## config.mk

```make
export PLATFORM = asap7
export DESIGN_NAME = jk_counter_updown_flat
export DESIGN_NICKNAME = d
export VERILOG_FILES = /design/src/rtl/jk_counter_updown_if.sv /design/src/rtl/jk_counter_updown.sv /design/src/flat_wrapper.sv
export SDC_FILE = /design/constraint.sdc
export NUM_CORES = 1
export LEC_CHECK = 0
export ABC_CLOCK_PERIOD_IN_PS = 150
export BUFFER_PORTS_ARGS = -buffer_cell BUFx2_ASAP7_75t_R
export CAP_MARGIN = 20
export CORE_AREA = 0.8 0.8 4.9 5.1
export CORNER = BC
export CTS_CLUSTER_DIAMETER = 5
export DETAILED_ROUTE_END_ITERATION = 10
export DIE_AREA = 0 0 5.7 5.9
export PLACE_DENSITY = 0.68
export SKIP_CTS_REPAIR_TIMING = 1
export SYNTH_ARGS = -nofsm -noshare
export SYNTH_HDL_FRONTEND = slang
export SYNTH_SLANG_ARGS = --single-unit
```

## constraint.sdc

```tcl
# times in ps, capacitances in fF
create_clock -name clockpulse -period 150 [get_ports clockpulse]
set_input_delay 30 -clock clockpulse [delete_from_list [all_inputs] [get_ports clockpulse]]
set_output_delay 30 -clock clockpulse [all_outputs]
set_load 2 [all_outputs]
```

## src/rtl/jk_counter_updown_if.sv

```systemverilog
// Control and status bundle for one jk_counter_updown stage.
// The counter is the slave; whatever drives enable/load/updown is the master.
interface jk_counter_updown_if #(
  parameter int WIDTH = 4
);
  logic             enable;
  logic             load;
  logic             updown;
  logic [WIDTH-1:0] loaddata;
  logic [WIDTH-1:0] count;
  logic             terminal;
  logic             carryout;
  logic             wrapped;

  modport master (
    output enable, load, updown, loaddata,
    input  count, terminal, carryout, wrapped
  );

  modport slave (
    input  enable, load, updown, loaddata,
    output count, terminal, carryout, wrapped
  );
endinterface

```

## src/rtl/jk_counter_updown.sv

```systemverilog
// Mod-MODULUS synchronous up/down counter built from per-bit JK toggle stages,
// with parallel load, cascade carry and a sticky wrap flag.
module jk_counter_updown #(
  parameter int WIDTH   = 4,
  parameter int MODULUS = 10
) (
  input logic                 clockpulse,
  input logic                 clear,
  jk_counter_updown_if.slave  bus
);

  localparam logic [WIDTH-1:0] LAST    = WIDTH'(MODULUS - 1);
  localparam logic [WIDTH:0]   MOD_EXT = (WIDTH + 1)'(MODULUS);

  logic [WIDTH-1:0] count_reg;
  logic [WIDTH-1:0] count_next;
  logic [WIDTH-1:0] load_value;
  logic [WIDTH-1:0] force_value;
  logic [WIDTH-1:0] ones_below;
  logic [WIDTH-1:0] zeros_below;
  logic [WIDTH-1:0] toggle;
  logic [WIDTH-1:0] j;
  logic [WIDTH-1:0] k;
  logic             wrapped_reg;
  logic             wrapped_next;
  logic             at_end;
  logic             step;
  logic             wrap;

  // Out-of-range load data collapses to 0 so count never leaves 0..MODULUS-1.
  assign load_value  = ({1'b0, bus.loaddata} < MOD_EXT) ? bus.loaddata : '0;
  assign at_end      = bus.updown ? (count_reg == LAST) : (count_reg == '0);
  assign step        = bus.enable & ~bus.load;
  assign wrap        = at_end & step;
  assign force_value = bus.updown ? '0 : LAST;

  assign ones_below[0]  = 1'b1;
  assign zeros_below[0] = 1'b1;

  generate
    for (genvar gi = 1; gi < WIDTH; gi++) begin : g_chain
      assign ones_below[gi]  = ones_below[gi-1]  &  count_reg[gi-1];
      assign zeros_below[gi] = zeros_below[gi-1] & ~count_reg[gi-1];
    end

    // Load and wrap both force a target value through J/K; otherwise J=K=toggle.
    for (genvar gi = 0; gi < WIDTH; gi++) begin : g_jk
      assign toggle[gi] = bus.enable & (bus.updown ? ones_below[gi] : zeros_below[gi]);
      assign j[gi] = bus.load ?  load_value[gi] : (wrap ?  force_value[gi] : toggle[gi]);
      assign k[gi] = bus.load ? ~load_value[gi] : (wrap ? ~force_value[gi] : toggle[gi]);
      assign count_next[gi] = (j[gi] & ~count_reg[gi]) | (~k[gi] & count_reg[gi]);
    end
  endgenerate

  assign wrapped_next = bus.load ? 1'b0 : (wrap ? 1'b1 : wrapped_reg);

  always_ff @(posedge clockpulse or posedge clear) begin
    if (clear) begin
      count_reg   <= '0;
      wrapped_reg <= 1'b0;
    end else begin
      count_reg   <= count_next;
      wrapped_reg <= wrapped_next;
    end
  end

  assign bus.count    = count_reg;
  assign bus.terminal = at_end;
  assign bus.carryout = wrap;
  assign bus.wrapped  = wrapped_reg;

endmodule
```

## src/flat_wrapper.sv

```systemverilog
// flat-port wrapper written by rule: the top's interface ports become plain ports
module jk_counter_updown_flat 
#(
  parameter int WIDTH   = 4,
  parameter int MODULUS = 10
)
  (clockpulse, clear, bus_enable, bus_load, bus_updown, bus_loaddata, bus_count, bus_terminal, bus_carryout, bus_wrapped);
  jk_counter_updown_if #(.WIDTH(WIDTH)) bus_i ();
  input logic clockpulse;
  input logic clear;
  input wire logic [$bits(bus_i.enable)-1:0] bus_enable;
  input wire logic [$bits(bus_i.load)-1:0] bus_load;
  input wire logic [$bits(bus_i.updown)-1:0] bus_updown;
  input wire logic [$bits(bus_i.loaddata)-1:0] bus_loaddata;
  output wire logic [$bits(bus_i.count)-1:0] bus_count;
  output wire logic [$bits(bus_i.terminal)-1:0] bus_terminal;
  output wire logic [$bits(bus_i.carryout)-1:0] bus_carryout;
  output wire logic [$bits(bus_i.wrapped)-1:0] bus_wrapped;
  assign bus_i.enable = bus_enable;
  assign bus_i.load = bus_load;
  assign bus_i.updown = bus_updown;
  assign bus_i.loaddata = bus_loaddata;
  assign bus_count = bus_i.count;
  assign bus_terminal = bus_i.terminal;
  assign bus_carryout = bus_i.carryout;
  assign bus_wrapped = bus_i.wrapped;
  jk_counter_updown #(.WIDTH(WIDTH), .MODULUS(MODULUS)) u_core (.clockpulse(clockpulse), .clear(clear), .bus(bus_i));
endmodule
```

==> results of run 1 <==
-- cell usage after synthesis (2+ instances only) --
master       n
AND2x2       3
AND3x1       5
AO21x1       3
AO32x1       3
DFFASRHQNx1  5
INVx1        7
INVx2        2
NOR2x1       3
OA211x2      2
OA21x2       4
XNOR2x2      3
-- layout by cell type, fill, tap and decap left out, drive strengths merged --
cell       count
NOR2           3
AND3           5
AO32           3
DFFASRHQN      5
TIEHI          5
AND4           1
BUF           29
AO21           3
XNOR2          3
OA21           4
OA211          2
AND2           3
INV           10
NAND2          1
AOI22          1
-- layer usage --
metal | global-route usage (%) | share of wire (%)
M2 | 9.13 | 37
M3 | 9.07 | 51
M4 | 1.60 | 6.8
M5 | 2.89 | 4.2
M6 | 0 | 0
M7 | 0 | 0
-- worst paths after layout --
check | startpoint | to | slack (ps)
setup / recovery | u_core.bus.count[0] | bus_carryout | -35
hold / removal | clear | u_core.bus.wrapped | 8
setup reg to reg | u_core.bus.count[0] | u_core.bus.count[2] | -17
hold reg to reg | u_core.bus.wrapped | u_core.bus.wrapped | 50
max in group asynchronous | clear | u_core.bus.count[2] | 132
min in group clockpulse | bus_loaddata[1] | u_core.bus.count[1] | 21
-- through the flow --
step / cells / util [%] / area [um^2]
finish: 108 / 54.9 / 9.01
global route: 108 / 54.9 / 9.01
CTS: 106 / 52.9 / 8.68
detailed placement: 102 / 51.1 / 8.38
global placement: 102 / 51.1 / 8.38
floorplan: 49 / - / 5.66
-- power by group through the flow --
stage / Combinational, mW / Sequential, mW / Clock [mW]
floorplan: 0.0543 / 0.0551 / 0
global placement: 0.0953 / 0.0520 / 0
detailed placement: 0.0958 / 0.0522 / 0
CTS: 0.0962 / 0.0516 / 0.0556
global route: 0.108 / 0.0519 / 0.0584
finish: 0.103 / 0.0515 / 0.0548
-- kinds of logic after synthesis --
kind of cell,count (synthesis)
xor gates and xnor gates,3
other,1
and+or+nand+nor,13
buffers and inverters,10
DFF,5
AOI/OAI and AO/OA,13
-- final cells by class --
class	count	area (um^2)	share of cell area (%)
tap	30	0.875	9.71
inverter	10	0.510	5.66
clock buffer	4	0.292	3.24
tie	5	0.219	2.43
sequential	5	1.90	21.0
timing repair buffer	25	2.19	24.3
multi-input combinational	29	3.03	33.7
-- critical path, cell delays in order (launching register included) --
cell and delay, ps:
DFFASRHQNx1 52, INVx4 9, AND3x1 20, OA211x2 22
NAND2x1 6, INVx1 6, BUFx3 13
==> impl_metrics.tcl, run 1 <==
set metrics [dict create \
    outcome "finished with violations" \
    violations "setup timing" \
    maxSlewViolCount 0 \
    die_x_um 5.70 \
    clock-root-buffer "BUFx2" \
    largest_reg_flops 4 \
    cts_tree "done" \
    die-area_um2 33.6 \
    ant_nets 0 \
    place_ws_ps -7.75 \
    p_int_uw 141 \
    yosys-top-cells-area "DFFASRHQNx1, XNOR2x2, AND3x1" \
    m2_length_um 44 \
    share_comb_of_total_power_pct 49.3 \
    cts_num_sinks 5 \
    grt_pass1_wl_um 193 \
    final.min_clock_period_ps 185 \
    post-dp-hpwl_um 101 \
    critPathCaptureType "primary output" \
    nFillCells 102 \
    cts_buffer_depth 2 \
    fin_ws_ps -35.4 \
    num_antenna_cells 0 \
    hp-class "input port to asynchronous set/reset pin" \
    fp.coreArea_um2 16.4 \
    hold_violations 0 \
    rsz0062_at_grt "yes" \
    synthFlopType "DFFASRHQNx1" \
    dr_wl_m3_um 60 \
    synth_compound_area_share_pct 25.5 \
    numPortBuffers 15 \
    htreeDepth 1 \
    synth_cell_type_count 16 \
    routedWlPerCell_um 1.09 \
    period_share_pct 124 \
    insertion_delay_ps 26 \
    yosysWarnings 1 \
    synth_comb_area_leader "compound AO/OA/AOI/OAI gates" \
    fin_skew_ps 0.986 \
    synth_cells 45 \
    peakVddDrop_uv 4100 \
    synth-seq-cells 5 \
    cp_data_required_time_ps 120 \
    critPathKind "flip-flop to primary output" \
    hold_slack_ps 7.54 \
    synth_area_um2 5.48 \
    firstDrtPassIters 2 \
    fp.dieH_um 5.90 \
    final_nets 88 \
    synth_area_leader_cell "DFFASRHQNx1" \
    tightest_slew_ps 35.0 \
    routed_wl_um 118 \
    place.gp.congestion 0.486 \
    vias 535 \
    dr_wl_m4_um 8 \
    synth-xor-area-share_pct 8.78 \
    synthAdderAreaFrac_pct 0 \
    grt_start_max_net_pins 8 \
    max_cap_viol_count 0 \
    drc 0 \
    clkTransAtPathRegs_ps 9 \
    area_growth_pct 64.4 \
    switching_share_pct 32.5 \
    finalPower_uw 210 \
    yosysSeqAreaShare_pct 34.6 \
    pwr-share-clk_pct 26.2 \
    relSlewSlack_pct 89.1 \
    async_flop_share_pct 100 \
    gr-usage-all-layers_pct 4.62 \
    yosys.area_share.simple_pct 21.0 \
    setup_tns_ps -105 \
    p_per_area_nw_per_um2 23300 \
    max_freq_ghz 5.39 \
    grt_overflow 0 \
    drt_iter0_drc 3 \
    path_max_fanout 3 \
    start_kind "flip-flop" \
    grt_pass1_vias 495 \
    avgSynthCellArea_um2 0.122 \
    ios 16 \
    switchingPower_uw 68.0 \
    arrival_ps 155 \
    viasPerCell 4.95 \
    p_seq_share_pct 24.6 \
    drive_above_1_share_pct 56.4 \
    synth.top_cell.area_share_pct 34.6 \
    cts_buffers 3 \
    start_util_pct 33.4 \
    p_leak_nw 5.19 \
    ff2ff_path_depth 7 \
    rows 15 \
    setup_viol 7 \
]
Power figures use the tool's default switching activity.
==> run 2, diff against run 1 <==
- ABC_AREA: unset -> 1
- PLACE_DENSITY: 0.68 -> 0.8
- REMOVE_ABC_BUFFERS: unset -> 1
==> impl_metrics.tcl, run 2 <==
set metrics [dict create \
    outcome "finished with violations" \
    violations "setup timing" \
    period_share_pct 122 \
    rsz0062_at_grt "yes" \
    async_flop_share_pct 100 \
    gr-usage-all-layers_pct 5.92 \
    relSlewSlack_pct 86.1 \
    finalPower_uw 251 \
    cts_num_sinks 5 \
    grt_pass1_vias 643 \
    setup_tns_ps -117 \
    grt_pass1_wl_um 248 \
    fp.dieH_um 5.90 \
    hold_violations 0 \
    grt_overflow 0 \
    fp.coreArea_um2 16.4 \
    max_freq_ghz 5.47 \
    yosys-top-cells-area "DFFASRHQNx1, OAI21x1, NAND3x1" \
    drc 0 \
    cts_buffers 3 \
    clock-root-buffer "BUFx2" \
    p_per_area_nw_per_um2 21600 \
    place_inst 120 \
    nFillCells 84 \
    synth_cells 59 \
    drt_iter0_drc 18 \
    critPathKind "flip-flop to primary output" \
    synth_cell_type_count 23 \
    cts_tree "done" \
    die-area_um2 33.6 \
    insertion_delay_ps 26 \
    clkTransAtPathRegs_ps 9 \
    routed_wl_um 153 \
    viasPerCell 4.72 \
    arrival_ps 153 \
    ant_nets 0 \
    dr_wl_m4_um 12 \
    critPathCaptureType "primary output" \
    tightest_slew_ps 44.3 \
    dr_wl_m3_um 85 \
    synthFlopType "DFFASRHQNx1" \
    avgSynthCellArea_um2 0.124 \
    yosysMostFrequentCell "INVx1" \
    area_growth_pct 58.8 \
    post-dp-hpwl_um 132 \
    layout_common_cells "BUFx3, BUFx2, INVx1" \
    finalNonFillerCells 131 \
    numPortBuffers 15 \
    start_util_pct 44.7 \
    fin_ws_ps -32.9 \
    start_kind "flip-flop" \
    routedWlPerCell_um 1.17 \
    cp_data_required_time_ps 120 \
    final_nets 111 \
    cts_buffer_depth 2 \
    fin_skew_ps 1.00 \
    synth_common_cells "INVx1, OAI21x1, DFFASRHQNx1, NOR2x1, NAND2x1" \
    die_x_um 5.70 \
    num_antenna_cells 0 \
    peakVddDrop_uv 6030 \
    yosysSeqAreaShare_pct 25.8 \
    top_layer "M5" \
    setup_viol 7 \
    synth-seq-cells 5 \
    final_cell_area_um2 11.6 \
    hp-class "input port to asynchronous set/reset pin" \
    synth.top_cell.area_share_pct 25.8 \
    grt_start_max_net_pins 6 \
    maxSlewViolCount 0 \
    htreeDepth 1 \
    placed_cell_area_um2 10.5 \
    final_common_cell "BUFx3" \
    drive_above_1_share_pct 55.4 \
    final.min_clock_period_ps 183 \
    rows 15 \
    place.gp.congestion 0.480 \
    synth_area_leader_cell "DFFASRHQNx1" \
    ios 16 \
    synth_area_um2 7.33 \
    ff2ff_path_depth 8 \
    firstDrtPassIters 2 \
    vias 618 \
    m2_length_um 48 \
    hold_slack_ps 7.56 \
    yosysWarnings 1 \
    final_util_pct 71.0 \
    place_ws_ps -10.4 \
    largest_reg_flops 4 \
    path_max_fanout 3 \
    p_leak_nw 6.60 \
    max_cap_viol_count 0 \
]
## run 2: final timing paths
| kind | slack (ps) | end | start |
|---|---|---|---|
| hold reg to reg | 49 | u_core.bus.wrapped | u_core.bus.wrapped |
| setup / recovery | -33 | bus_carryout | u_core.bus.count[0] |
| setup reg to reg | -16 | u_core.bus.count[3] | u_core.bus.count[0] |
| min in group clockpulse | 19 | u_core.bus.count[1] | bus_loaddata[1] |
| max in group asynchronous | 132 | u_core.bus.wrapped | clear |
| hold / removal | 8 | u_core.bus.count[1] | clear |
## run 2: final cells by class
cell class	instances	area, um^2	area share [%]
Clock buffer	4	0.292	2.50
Tie cell	5	0.219	1.88
Tap cell	30	0.875	7.51
Timing Repair Buffer	34	2.78	23.9
Inverter	14	0.714	6.13
Multi-Input combinational cell	39	4.87	41.8
Sequential cell	5	1.90	16.3
## run 2: logic make-up after synthesis
family                 synth area share, %
other                                0.596
flip-flops                            25.8
buffers and inverters                 9.74
XOR/XNOR                              4.37
AND/OR/NAND/NOR                       37.6
AO/OA/AOI/OAI                         21.9
## run 2: report_power, final
part | leakage, nW | switching, mW | internal, mW
Combinational | 5.88 | 0.0713 | 0.0710
Clock | 0.174 | 0.0196 | 0.0349
Sequential | 0.546 | 0.00808 | 0.0462
Total | 6.60 | 0.0990 | 0.152
## run 2: critical path, stage by stage, from the launching register on
cell and delay (ps):
DFFASRHQNx1 57, INVx5 11, OAI21x1 13, NAND2x2 16, NOR3x2 11, BUFx3 17
## run 2: layer usage
metal  vias up  track usage [%]
M6           0                0
M2         313             10.2
M1         263                -
M7           -                0
M4           8            0.985
M5           0             4.47
M3          34             13.3
